### config.mk
export PLATFORM = asap7
export DESIGN_NAME = bist_response_analyzer
export DESIGN_NICKNAME = d
export VERILOG_FILES = /design/src/rtl/bist_pkg.sv /design/src/rtl/bist_misr.sv /design/src/rtl/bist_response_analyzer.sv
export SDC_FILE = /design/constraint.sdc
export NUM_CORES = 1
export LEC_CHECK = 0
export ABC_AREA = 1
export BUFFER_PORTS_ARGS = -buffer_cell BUFx2_ASAP7_75t_R
export CAP_MARGIN = 20
export CORE_MARGIN = 1
export CORE_UTILIZATION = 47
export CORNER = WC
export CTS_CLUSTER_SIZE = 40
export DETAILED_ROUTE_END_ITERATION = 8
export GPL_ROUTABILITY_DRIVEN = 0
export PLACE_DENSITY = 0.69
export SYNTH_ARGS = -nofsm -noshare
export SYNTH_HDL_FRONTEND = slang
export SYNTH_SLANG_ARGS = --single-unit
### constraint.sdc
# times in ps, capacitances in fF
create_clock -name clk -period 894 [get_ports clk]
set_clock_uncertainty 20 [all_clocks]
set_input_delay 178.8 -clock clk [delete_from_list [all_inputs] [get_ports clk]]
set_output_delay 178.8 -clock clk [all_outputs]
set_load 0.5 [all_outputs]
### src/rtl/bist_pkg.sv
// Shared types and helpers for the BIST response-analysis path of the 6:3 counter.
package bist_pkg;

  typedef enum logic [1:0] {
    S_IDLE    = 2'd0,
    S_RUN     = 2'd1,
    S_COMPARE = 2'd2,
    S_DONE    = 2'd3
  } bist_state_e;

  localparam int unsigned MISR_W_DEF    = 16;
  localparam logic [15:0] MISR_POLY_DEF = 16'h1021;

  function automatic logic [2:0] popcount6(input logic [5:0] v);
    logic [2:0] cnt;
    cnt = '0;
    for (int unsigned i = 0; i < 6; i++) begin
      cnt = cnt + {2'b00, v[i]};
    end
    return cnt;
  endfunction

endpackage

### src/rtl/bist_misr.sv
// Galois-feedback MISR: synchronous seed load, enable-gated compaction of a small data word.
module bist_misr
  import bist_pkg::*;
#(
  parameter int unsigned          MISR_W = MISR_W_DEF,
  parameter int unsigned          DIN_W  = 3,
  parameter logic [MISR_W-1:0]    POLY   = MISR_POLY_DEF,
  parameter logic [MISR_W-1:0]    SEED   = '1
) (
  input  logic              clk,
  input  logic              rst,
  input  logic              i_load,
  input  logic              i_en,
  input  logic [DIN_W-1:0]  i_din,
  output logic [MISR_W-1:0] o_sig
);

  logic [MISR_W-1:0] r_sig;
  logic [MISR_W-1:0] w_next;

  always_comb begin
    w_next = (r_sig << 1) ^ (r_sig[MISR_W-1] ? POLY : '0) ^ MISR_W'(i_din);
  end

  always_ff @(posedge clk) begin
    if (rst || i_load) begin
      r_sig <= SEED;
    end else if (i_en) begin
      r_sig <= w_next;
    end
  end

  assign o_sig = r_sig;

endmodule

### src/rtl/bist_response_analyzer.sv
// Checks each 6:3 counter result against a reference popcount, compacts results in a MISR,
// and reports a registered pass/fail verdict after NUM_PATTERNS valid samples.
module bist_response_analyzer
  import bist_pkg::*;
#(
  parameter int unsigned       NUM_PATTERNS = 64,
  parameter int unsigned       CNT_W        = 8,
  parameter int unsigned       MISR_W       = MISR_W_DEF,
  parameter logic [MISR_W-1:0] MISR_POLY    = MISR_POLY_DEF,
  parameter logic [MISR_W-1:0] MISR_SEED    = '1,
  parameter logic [MISR_W-1:0] GOLDEN_SIG   = '0
) (
  input  logic              clk,
  input  logic              rst,
  input  logic              start,
  input  logic              pat_valid,
  input  logic [5:0]        pattern,
  input  logic [2:0]        cut_sum,
  output logic              busy,
  output logic              done,
  output logic              pass,
  output logic [CNT_W-1:0]  err_cnt,
  output logic [CNT_W-1:0]  first_fail_idx,
  output logic              first_fail_vld,
  output logic [MISR_W-1:0] signature
);

  localparam logic [CNT_W-1:0] LAST_IDX = CNT_W'(NUM_PATTERNS - 1);

  bist_state_e      r_state;
  logic             r_busy;
  logic             r_done;
  logic             r_pass;
  logic             r_sig_match;
  logic [CNT_W-1:0] r_idx;
  logic [CNT_W-1:0] r_err;
  logic [CNT_W-1:0] r_ffi;
  logic             r_ffv;

  logic             w_start_ok;
  logic             w_sample;
  logic             w_mismatch;
  logic [MISR_W-1:0] w_sig;

  always_comb begin
    w_start_ok = start && (r_state == S_IDLE || r_state == S_DONE);
    w_sample   = pat_valid && (r_state == S_RUN);
    w_mismatch = (cut_sum != popcount6(pattern));
  end

  bist_misr #(
    .MISR_W (MISR_W),
    .DIN_W  (3),
    .POLY   (MISR_POLY),
    .SEED   (MISR_SEED)
  ) u_misr (
    .clk    (clk),
    .rst    (rst),
    .i_load (w_start_ok),
    .i_en   (w_sample),
    .i_din  (cut_sum),
    .o_sig  (w_sig)
  );

  always_ff @(posedge clk) begin
    if (rst) begin
      r_state     <= S_IDLE;
      r_busy      <= 1'b0;
      r_done      <= 1'b0;
      r_pass      <= 1'b0;
      r_sig_match <= 1'b0;
      r_idx       <= '0;
      r_err       <= '0;
      r_ffi       <= '0;
      r_ffv       <= 1'b0;
    end else begin
      case (r_state)
        S_IDLE, S_DONE: begin
          // The verdict registers one cycle after entering DONE; a start overrides it below.
          if (r_state == S_DONE) begin
            r_done <= 1'b1;
            r_pass <= r_sig_match && (r_err == '0);
          end
          if (start) begin
            r_state <= S_RUN;
            r_busy  <= 1'b1;
            r_done  <= 1'b0;
            r_pass  <= 1'b0;
            r_idx   <= '0;
            r_err   <= '0;
            r_ffi   <= '0;
            r_ffv   <= 1'b0;
          end
        end
        S_RUN: begin
          if (pat_valid) begin
            if (w_mismatch) begin
              if (r_err != '1) begin
                r_err <= r_err + 1'b1;
              end
              if (!r_ffv) begin
                r_ffi <= r_idx;
                r_ffv <= 1'b1;
              end
            end
            if (r_idx == LAST_IDX) begin
              r_state <= S_COMPARE;
            end else begin
              r_idx <= r_idx + 1'b1;
            end
          end
        end
        S_COMPARE: begin
          r_sig_match <= (w_sig == GOLDEN_SIG);
          r_state     <= S_DONE;
          r_busy      <= 1'b0;
        end
        default: begin
          r_state <= S_IDLE;
          r_busy  <= 1'b0;
        end
      endcase
    end
  end

  assign busy           = r_busy;
  assign done           = r_done;
  assign pass           = r_pass;
  assign err_cnt        = r_err;
  assign first_fail_idx = r_ffi;
  assign first_fail_vld = r_ffv;
  assign signature      = w_sig;

endmodule
Yosys cells after proc, flatten, opt, wreduce, memory -nomap -nowiden
Cells that the tools add are included.

Add/sub/neg operators: 7. Eq/ne operators: 13. Reductions and logical operators: 19. Muxes and demuxes: 27. Bitwise operators: 2.

Operator list (number): 2-to-1 mux 8 bit (9); case mux 8 bit (2 select lines) (3); adder 8 x 1 -> 8 bit, second input constant (2); zero test 16 bit (1); bitwise XOR 16 bit (1); bitwise XOR 16 x 3 -> 16 bit (1); 2-to-1 mux 13 bit (1); inequality test 2 bit, second input constant (5); AND reduction 5 bit (2); adder 3 x 1 -> 3 bit (3); equality test 8 x 6 -> 1 bit, second input constant (1); zero test 8 bit (1); 2-to-1 mux 1 bit (8); inequality test 8 bit, second input constant (1); AND reduction 4 bit (2); 2-to-1 mux 2 bit (3); case mux 2 bit (3 select lines) (1); nonzero test 2 bit (3); equality test 2 bit, second input constant (2); inequality test 2 x 1 -> 1 bit, second input constant (2); case mux 1 bit (2 select lines) (2); AND reduction 2 bit (2); adder 2 x 1 -> 3 bit (1); logical AND 1 bit (3); 7 further kinds (8).

Input port bits: 13. Flip-flop bits (word level): 47. Output and inout bits: 36.

Longest topological paths before layout
Gate-level depths: netlist (run 1).

Depth after elaboration: 9. Gate-level depth with buffers: 11.

Modules after synthesis
From an unflattened synthesis (run 1), not the netlist that was laid out.

Cell total of the unflattened synthesis: 375. Area total of the unflattened synthesis: 45.781 um2.

By module, submodules not included: bist_response_analyzer (times used 1, seq. area each 9.040 um2, cells an instance 264, area an instance 30.866 um2); bist_misr (times used 1, seq. area each 4.666 um2, cells an instance 111, area an instance 14.915 um2).

Least setup slack after synthesis (run 1)
OpenSTA, ideal clock, no wires.

Path kind: input port to flip-flop. Start: in pattern[1]. End: reg r_err[1] (netlist: err_cnt[1]). Slack: 132.6 ps. Arrival time: 712.3 ps. Stages on the path: 10. Cells stage by stage: FAx1 -> FAx1 -> AND2x2 -> FAx1 -> XOR2x2 -> NAND3x1 -> OAI21x1 -> NOR2x2 -> AO21x1 -> NOR2x2.

Word-level cells in the longest chain between the ends: 8.

RTL lines: start, declared (RTL line bist_response_analyzer.sv:17) `input logic [5:0] pattern,`; adder 1 x 1 -> 2 bit (RTL line bist_pkg.sv:18) `cnt = cnt + {2'b00, v[i]};`; adder 2 x 1 -> 3 bit (RTL line bist_pkg.sv:18); adder 3 x 1 -> 3 bit (3 in series) (RTL line bist_pkg.sv:18); inequality test 3 bit (RTL line bist_response_analyzer.sv:48) `w_mismatch = (cut_sum != popcount6(pattern));`; inequality test 2 bit (no line); AND reduction 5 bit (no line); end signal, assigned (RTL line bist_response_analyzer.sv:99) `r_err <= r_err + 1'b1;`; end, declared (RTL line bist_response_analyzer.sv:36) `logic [CNT_W-1:0] r_err;`.

Every way passes these cells. A chain may end at the register's enable or synchronous reset.

Worst setup path in the final report (run 1)
Start: in pattern[1]. End: reg r_err[3] (netlist: err_cnt[3]).

The elaborated chain is that of the path after synthesis.

==> flow_summary.ini, run 1 <==
[worst_hold_path]
worstHoldStart = err_cnt[7]$_SDFFE_PP0P_
hp-class = reg2reg
hold_path_end = err_cnt[7]$_SDFFE_PP0P_
whs_path_depth = 1

[floorplan]
num_rows = 34
coreArea_sq_um = 85.3
die_h_um = 11.3
io_pins = 49
start_util_pct = 48.1
die_width_um = 11.3
dieArea_sq_um = 129

[final_layout]
areaGrowthSynthToFinish_pct = 10.9
fin_cells = 450
num_antenna_cells = 0
drive_gt1_share_pct = 27.2
stdcell_area_sq_um = 45.5
filler_cell_count = 488
seqCellArea_sq_um = 13.7
multiInputGateArea_sq_um = 22.9
final_util_pct = 53.4
fin_nets = 398

[cts]
clockBufferDepth = 2
cts_sinks = 47
cts_setup_buffers = 0
cts_hold_buf = 0
cts_buffers = 5
root_buffer = BUFx2
cts_tree = done
insertion_delay_ps = 83
post_cts_resized = 0
htree_levels = 2
clk_pin_slew_ps = 63

[setup_path]
r2r-start = r_state[1]$_SDFFE_PP0P_
crit_type = in2reg
r2r_end = err_cnt[3]$_SDFFE_PP0P_
r2r_setup_slack_ps = 292
reg2regPathDepth = 8
critPathLaunchType = input port
cp_max_fo = 10
arrival_ps = 785
crit_path_end_kind = flop
worst_ep_required_time_ps = 934

[synthesis]
ys_async_sr_fraction_pct = 0
syn_area_sq_um = 41.0
yosys_warnings = 1
yosys.area.top_type = DFFHQNx1
synth_area_leaders = DFFHQNx1 (33%), NOR2x1 (9.4%), AOI21x1 (8.5%), NAND2x1 (7.5%), INVx1 (6.1%)
yosysSeqAreaShare_pct = 33.4
syn_area_per_cell_sq_um = 0.118
yosysUniqueCellTypes = 30
synth_top_area_share_pct = 33.4
netlist_instances = 347
synth_nets = 363
ys_ff_latch = 47
ys.flop_type = DFFHQNx1

[place]
preCtsSetupSlack_ps = 56.9
dp.final_hpwl_um = 520
place.port_buffers = 48
postPlaceCellArea_sq_um = 45.0
placed_cells = 443

[sta]
rsz0062_at_grt = no
drv_slew = 0
finalCriticalPeriod_ps = 745
tightest_slew_ps = 223
min_period_over_period_pct = 83.3
holdWs_ps = 76.1
finalHoldViolations = 0
fmax_mhz = 1340
slew_headroom_pct = 30.4
setup_tns_ps = 0
worst_slack_ps = 149
setup_viol = 0

[global_route]
grt_max_degree = 34
grt_pass1_wl_um = 1130
grt_pass1_vias = 2525
grt_overflow = 0
track_usage_pct = 6.81

[routing]
ant_nets = 0
dr_wl_m3_um = 305
wirelength_um = 670
drtIter0Drc = 54
vias = 2636
drc = 0
route.detailed.wl_per_inst_um = 1.49
viasPerCell = 5.86
drt-m2-wl_um = 297
drtPass1Iterations = 3
wl_m4_um = 44

[run]
cap_violations = 0

[pwr]
total_power_mw = 0.0985
peakVddDrop_uv = 625
p_per_area_nw_per_um2 = 2160
power.leakage_nw = 527

[outcome]
outcome = finished clean
sequential cells by signal, indices dropped and copies added (netlist names):
| register | flops |
|---|---|
| err_cnt | 8 |
| r_sig_match | 1 |
| first_fail_vld | 1 |
| r_state | 2 |
| first_fail_idx | 8 |
| busy | 1 |
| u_misr.o_sig | 16 |
| pass | 1 |
| done | 1 |
| r_idx | 8 |
Yosys cell counts, types with 2 or more instances:
library cell	instances
AOI21x1	30
OAI21x1	12
OR4x1	5
AND2x2	15
OR3x1	15
XOR2x2	11
OA21x2	4
FAx1	3
INVx2	3
NOR2x2	7
NOR3x1	3
NAND3x1	5
DFFHQNx1	47
BUFx2	19
NOR2x1	44
INVx1	57
NAND2x1	35
AND3x1	3
NAND2x2	2
AO21x1	17
how the worst max path moves through the flow:
| stage | startpoint | to | slack [ps] |
|---|---|---|---|
| floorplan | pattern[1] | err_cnt[1]$_SDFFE_PP0P_ | 133 |
| global placement | pattern[1] | err_cnt[1]$_SDFFE_PP0P_ | 71 |
| detailed placement | pattern[0] | err_cnt[3]$_SDFFE_PP0P_ | 57 |
| CTS | pattern[0] | err_cnt[1]$_SDFFE_PP0P_ | 150 |
| global route | pattern[1] | err_cnt[2]$_SDFFE_PP0P_ | 131 |
| finish | pattern[1] | err_cnt[3]$_SDFFE_PP0P_ | 149 |
cell families after synthesis:
family | Yosys count | synth area share [%]
compound gates | 64 | 16.8
xor+xnor | 12 | 4.69
fa+ha+maj | 3 | 1.49
buf+inv | 83 | 10.8
flops | 47 | 33.4
simple gates | 138 | 32.8
power by group:
part           internal, mW  leakage, nW  switching [mW]
Combinational        0.0104          387          0.0143
Clock               0.00576         6.72          0.0150
Sequential           0.0511          134         0.00149
placed cells by master (no fill, tap or decap):
| cell type | instances |
|---|---|
| AND3x4 | 1 |
| AOI21x1 | 30 |
| NOR2x2 | 7 |
| NAND2x2 | 2 |
| NOR2x1 | 44 |
| XOR2x2 | 11 |
| BUFx2 | 55 |
| AND5x1 | 1 |
| NOR3x1 | 3 |
| AO21x1 | 17 |
| OA211x2 | 1 |
| INVx2 | 3 |
| NAND3x1 | 5 |
| INVx3 | 2 |
| INVx1 | 57 |
| FAx1 | 3 |
| OAI21x1 | 12 |
| NAND2x1 | 35 |
| AND2x4 | 1 |
| AND2x2 | 15 |
| OR4x1 | 5 |
| DFFHQNx1 | 47 |
| AND3x1 | 3 |
| OR3x1 | 15 |
| AND4x1 | 1 |
| XNOR2x2 | 1 |
| OA21x2 | 4 |
| INVx4 | 1 |
area by class of cell:
type,instances,share of cell area [%]
Sequential cell,47,30.1
Tap cell,68,4.36
Clock buffer,6,0.961
Clock inverter,1,0.160
Inverter,62,6.21
Timing Repair Buffer,49,7.85
Multi-Input combinational cell,217,50.4
routing by layer:
metal	part of all wire (%)	GRT usage [%]
M4	6.6	2.31
M5	3.3	2.20
M2	44	16.7
M6	0	0
M7	0	0
M3	46	12.3
critical path, cell delays in order:
cell     delay [ps]
BUFx2            28
FAx1             87
FAx1            101
AND2x2           54
FAx1             72
XOR2x2           64
NAND3x1          22
OAI21x1          53
NOR2x2           56
AO21x1           53
NOR2x2           15
Note: power is estimated with default switching activity, not from simulation.
==> run 2, diff against run 1 <==
--- a/config.mk
+++ b/config.mk
@@ -14,7 +14,7 @@
 export CTS_CLUSTER_SIZE = 40
 export DETAILED_ROUTE_END_ITERATION = 8
 export GPL_ROUTABILITY_DRIVEN = 0
-export PLACE_DENSITY = 0.69
+export PLACE_DENSITY = 0.72
 export SYNTH_ARGS = -nofsm -noshare
 export SYNTH_HDL_FRONTEND = slang
 export SYNTH_SLANG_ARGS = --single-unit
==> constraint.sdc (replaced) <==
# times in ps, capacitances in fF
create_clock -name clk -period 610 [get_ports clk]
set_clock_uncertainty 20 [all_clocks]
set_input_delay 122 -clock clk [delete_from_list [all_inputs] [get_ports clk]]
set_output_delay 122 -clock clk [all_outputs]
set_load 0.5 [all_outputs]
==> run 2 against run 1 <==
  * The flow now finishes with violations (negative setup slack)
  * Combinational power grew 71%
  * Final cell count grew 2.4%
  * Non-clock buffer count grew 11
  * Clock power grew 47%
  * Via count grew 2.0%
==> flow_summary.ini, run 2 (synthesis gave the netlist of run 1 again) <==
[place]
place.port_buffers = 48
postPlaceCellArea_sq_um = 46.3
dp.final_hpwl_um = 538

[global_route]
grt_pass1_wl_um = 1160
grt_overflow = 0
grt_pass1_vias = 2632
track_usage_pct = 6.95
grt_max_degree = 33

[cts]
cts_buffers = 5
insertion_delay_ps = 84
clockBufferDepth = 2
htree_levels = 2
clk_pin_slew_ps = 64
cts_tree = done
root_buffer = BUFx2
cts_sinks = 47

[routing]
drtIter0Drc = 76
viasPerCell = 5.84
route.detailed.wl_per_inst_um = 1.46
drc = 0
wl_m4_um = 50
ant_nets = 0
wirelength_um = 671
dr_wl_m3_um = 302
vias = 2690
drt-m2-wl_um = 291
drtPass1Iterations = 4

[final_layout]
fin_nets = 409
multiInputGateArea_sq_um = 23.7
stdcell_area_sq_um = 47.9
num_antenna_cells = 0
drive_gt1_share_pct = 32.8
seqCellArea_sq_um = 13.7
largest_reg_flops = 16
areaGrowthSynthToFinish_pct = 16.7
final_util_pct = 56.2
filler_cell_count = 483
final_cell_mix = INVx1 (57), BUFx2 (57), DFFHQNx1 (47)

[floorplan]
num_rows = 34
dieArea_sq_um = 129
io_pins = 49
coreArea_sq_um = 85.3
die_width_um = 11.3
die_h_um = 11.3
start_util_pct = 48.1

[outcome]
outcome = complete, but fails checks
violations = negative setup slack

[setup_path]
critPathLaunchType = input port
crit_path_end_kind = flop
cp_max_fo = 7
slowest_delay_ps = 96
r2r-start = r_state[0]$_SDFFE_PP0P_
path_cells = BUFx12f -> FAx1 -> FAx1 -> AND2x2 -> FAx1 -> XOR2x2 -> NAND3x1 -> OAI21x1 -> NOR2x2 -> BUFx3 -> OAI21x1 -> NOR2x2
crit_type = in2reg
arrival_ps = 670
path_buf_inv = 2
crit_family = adder cells
worst_ep_required_time_ps = 652
critPathMostFrequentCell = FAx1
critPathLaunch = pattern[0]
crit_slowest_cell = FAx1

[worst_hold_path]
worstHoldStart = start
hp-class = in2reg

[sta]
finalCriticalPeriod_ps = 628
worst_slack_ps = -17.7
fmax_mhz = 1590
min_period_over_period_pct = 103
rsz0062_at_grt = yes
drv_slew = 0
setup_viol = 16
holdWs_ps = 50.4
slew_headroom_pct = 49.4
finalHoldViolations = 0
setup_tns_ps = -207
tightest_slew_ps = 162

[run]
cap_violations = 0

[pwr]
p_per_area_nw_per_um2 = 3140
power.leakage_nw = 567
total_power_mw = 0.151
peakVddDrop_uv = 980
==> run 2: cell count changes in the layout (fill, tap and decap cells not counted), sizes merged <==
cell | previous run | this run
BUF | 55 | 66
==> run 2: final timing paths <==
path	endpoint	slack, ps	depth (start not counted)
setup / recovery	err_cnt[0]$_SDFFE_PP0P_	-18	12
hold / removal	done$_SDFFE_PP0P_	50	3
setup reg to reg	err_cnt[0]$_SDFFE_PP0P_	124	9
hold reg to reg	err_cnt[7]$_SDFFE_PP0P_	74	1
==> run 2: metrics by stage <==
| step | setup slack (ps) | std cells |
|---|---|---|
| 3_3_place_gp | -116 | 453 |
| 6_report | -17.7 | 461 |
| 2_1_floorplan | -92.8 | 347 |
| 4_1_cts | -30.0 | 461 |
| 3_5_place_dp | -130 | 453 |
| 5_1_grt | -40.4 | 461 |
==> run 2: worst min-delay path, stage by stage <==
cell and delay [ps]:
BUFx2 24, NAND2x1 16, AND3x1 24
==> run 2: cell type report <==
type | instances | area share (%)
Multi-Input combinational cell | 217 | 49.6
Sequential cell | 47 | 28.6
Timing Repair Buffer | 60 | 10.6
Inverter | 62 | 6.00
Tap cell | 68 | 4.14
Clock buffer | 6 | 0.913
Clock inverter | 1 | 0.152
==> run 2: where the power goes <==
| part | total (mW) | internal, mW | switching, mW |
|---|---|---|---|
| Clock | 0.0306 | 0.00843 | 0.0221 |
| Sequential | 0.0772 | 0.0749 | 0.00223 |
| Combinational | 0.0427 | 0.0189 | 0.0234 |
| Total | 0.151 | 0.102 | 0.0477 |
==> run 2: timing repair <==
item | in CTS | in global routing
gates resized for setup | 20 | 2
hold buffers | 0 | 0
setup endpoints to repair | 17 | 17
pin swaps | 12 | 7
endpoints found under the hold margin | 0 | 0
setup buffers | 1 | 0
==> run 2: routing by layer <==
layer,track usage (%),part of all wire (%)
M7,0,0
M3,12.6,45
M5,2.47,3.9
M4,2.28,7.5
M6,0,0
M2,16.8,43
==> run 3, diff against run 2 <==
--- a/config.mk
+++ b/config.mk
@@ -14,7 +14,9 @@
 export CTS_CLUSTER_SIZE = 40
 export DETAILED_ROUTE_END_ITERATION = 8
 export GPL_ROUTABILITY_DRIVEN = 0
-export PLACE_DENSITY = 0.72
+export PLACE_DENSITY = 0.71
 export SYNTH_ARGS = -nofsm -noshare
 export SYNTH_HDL_FRONTEND = slang
+export SYNTH_HIERARCHICAL = 1
+export SYNTH_MINIMUM_KEEP_SIZE = 0
 export SYNTH_SLANG_ARGS = --single-unit
==> run 3 against run 2 <==
  * The flow still finishes with violations (negative setup slack)
  * Largest power group unchanged
  * Design area grew 10%
  * Synthesized cell count grew 8.1%
  * Die area grew 9.5%
  * Critical path type unchanged
  * Sequential share of layout area shrank 2.6 points
  * Global-route usage grew 0.056 points
  * Sequential power grew 2%
  * Critical endpoint is now first_fail_idx[1]$_SDFFE_PP0P_
  * Clock power grew 12%
  * Final cell count grew 7.4%
==> flow_summary.ini, run 3 <==
[setup_path]
crit_type = in2reg
crit_path_end_kind = flop
r2r-start = r_state[1]$_SDFFE_PP0P_
critPathLaunchType = input port
critPathLaunch = pattern[3]
arrival_ps = 713
cp_max_fo = 4
worst_ep_required_time_ps = 673
r2r_setup_slack_ps = 116

[sta]
finalCriticalPeriod_ps = 650
tightest_slew_ps = 165
setup_tns_ps = -499
rsz0062_at_grt = yes
holdWs_ps = 51.4
setup_viol = 17
worst_slack_ps = -40.0
fmax_mhz = 1540
min_period_over_period_pct = 107
slew_headroom_pct = 48.6
drv_slew = 0
finalHoldViolations = 0

[final_layout]
areaGrowthSynthToFinish_pct = 15.1
largest_reg_flops = 16
fin_cells = 495
num_antenna_cells = 0
drive_gt1_share_pct = 31.7
filler_cell_count = 558
final_cell_mix = INVx1 (58), BUFx2 (58), NAND2x1 (56)
stdcell_area_sq_um = 52.7
fin_nets = 438

[synthesis]
ys_async_sr_fraction_pct = 0
syn_area_sq_um = 45.8
ys.flop_type = DFFHQNx1
synthAdderAreaFrac_pct = 1.34
yosys.area.top_type = DFFHQNx1
syn_area_per_cell_sq_um = 0.122
synth_nets = 391
yosysSeqAreaShare_pct = 29.9
ys_ff_latch = 47
synthXorXnorAreaFrac_pct = 3.18
yosys_warnings = 33
synth-simple-area-share_pct = 37.5
synth_commonest_cells = INVx1 (62), NAND2x1 (62), DFFHQNx1 (47)
synth_area_leaders = DFFHQNx1 (30%), NAND2x1 (12%), AOI21x1 (7.4%), NOR2x1 (7.1%), NAND3x2 (6.4%)
yosysUniqueCellTypes = 34
netlist_instances = 375
synth_top_area_share_pct = 29.9
synth_compound_area_share_pct = 16.1
synth_comb_area_leader = simple AND/OR/NAND/NOR gates

[cts]
root_buffer = BUFx2
insertion_delay_ps = 85
cts_sinks = 47
cts_tree = done
htree_levels = 2
cts_buffers = 5
cts_hold_buf = 0
clk_pin_slew_ps = 69
clockBufferDepth = 2

[place]
postPlaceCellArea_sq_um = 51.2
placed_cells = 485
dp.final_hpwl_um = 596
preCtsSetupSlack_ps = -170
place.port_buffers = 48

[routing]
route.detailed.wl_per_inst_um = 1.51
drtPass1Iterations = 3
vias = 2924
drtIter0Drc = 20
wirelength_um = 745
viasPerCell = 5.91
ant_nets = 0
drc = 0

[floorplan]
start_util_pct = 47.9
die_h_um = 11.9
coreArea_sq_um = 95.5
die_width_um = 11.9
io_pins = 49
dieArea_sq_um = 141
num_rows = 36

[pwr]
power.leakage_nw = 608
peakVddDrop_uv = 1380
p_per_area_nw_per_um2 = 3210

[run]
cap_violations = 0

[global_route]
grt_overflow = 0
track_usage_pct = 7.01
grt_max_degree = 20
grt_pass1_wl_um = 1290
grt_pass1_vias = 2942

[worst_hold_path]
worstHoldStart = rst
hp-class = in2reg

[outcome]
outcome = complete, but fails checks
violations = negative setup slack
==> run 3: final cells by class <==
type                    count  area, sq um  share of cell area, %
well taps                  72         2.10                   3.99
multi-input cells         235         27.1                   51.5
flip-flops and latches     47         13.7                   26.0
clock inverters             1        0.102                  0.194
clock buffers               7        0.554                   1.05
inverters                  71         3.65                   6.92
repair buffers             62         5.42                   10.3
==> run 3: power breakdown <==
group	switching, mW	total (mW)	internal [mW]
clock network	0.0231	0.0342	0.0111
registers	0.00242	0.0786	0.0761
logic	0.0335	0.0564	0.0225
==> run 3: path summary, 6_finish.rpt <==
kind,to,cells past startpoint
max,first_fail_idx[1]$_SDFFE_PP0P_,14
min,r_state[0]$_SDFFE_PP0P_,2
max reg2reg,first_fail_idx[1]$_SDFFE_PP0P_,9
min reg2reg,err_cnt[7]$_SDFFE_PP0P_,1
==> run 3: through the flow <==
| stage | utilization, % | total power, mW |
|---|---|---|
| after floorplan | - | 0.127 |
| after global placement | 53.6 | 0.136 |
| after detailed placement | 53.6 | 0.137 |
| after CTS | 55.0 | 0.170 |
| after global routing | 55.1 | 0.175 |
| final | 55.1 | 0.169 |
==> run 3: critical path, cell delays in order <==
cell and delay (ps):
BUFx12f 17, INVx5 8, FAx1 80, BUFx3 38
FAx1 85, NOR2x1 34, FAx1 74, XOR2x2 59
NAND3x2 35, NOR2x2 29, OR2x2 48, BUFx6f 34
OAI21x1 26, NOR2x2 19
==> run 3: what timing repair did <==
| action | 4_1_cts | 5_1_grt |
|---|---|---|
| setup buffers | 1 | 1 |
| resized for setup | 14 | 1 |
| cloned | 0 | 0 |
| pin swaps | 10 | 6 |
| setup endpoints to repair | 17 | 17 |
==> run 3: logic make-up after synthesis <==
logic type               count (synthesis)
flip-flops                              47
AO/OA/AOI/OAI                           66
XOR/XNOR                                 9
AND/OR/NAND/NOR                        157
buffers and inverters                   93
adder cells (fa/ha/maj)                  3
==> run 3: layer usage <==
| layer | wire (um) | up-vias | share of wire [%] | GRT usage [%] |
|---|---|---|---|---|
| M4 | 54 | 24 | 7.2 | 2.53 |
| M2 | 308 | 1565 | 41 | 15.7 |
| M1 | - | 1225 | - | - |
| M5 | 20 | 0 | 2.7 | 1.87 |
| M7 | 0 | - | 0 | 0 |
| M6 | 0 | 0 | 0 | 0 |
| M3 | 360 | 110 | 48 | 14.0 |
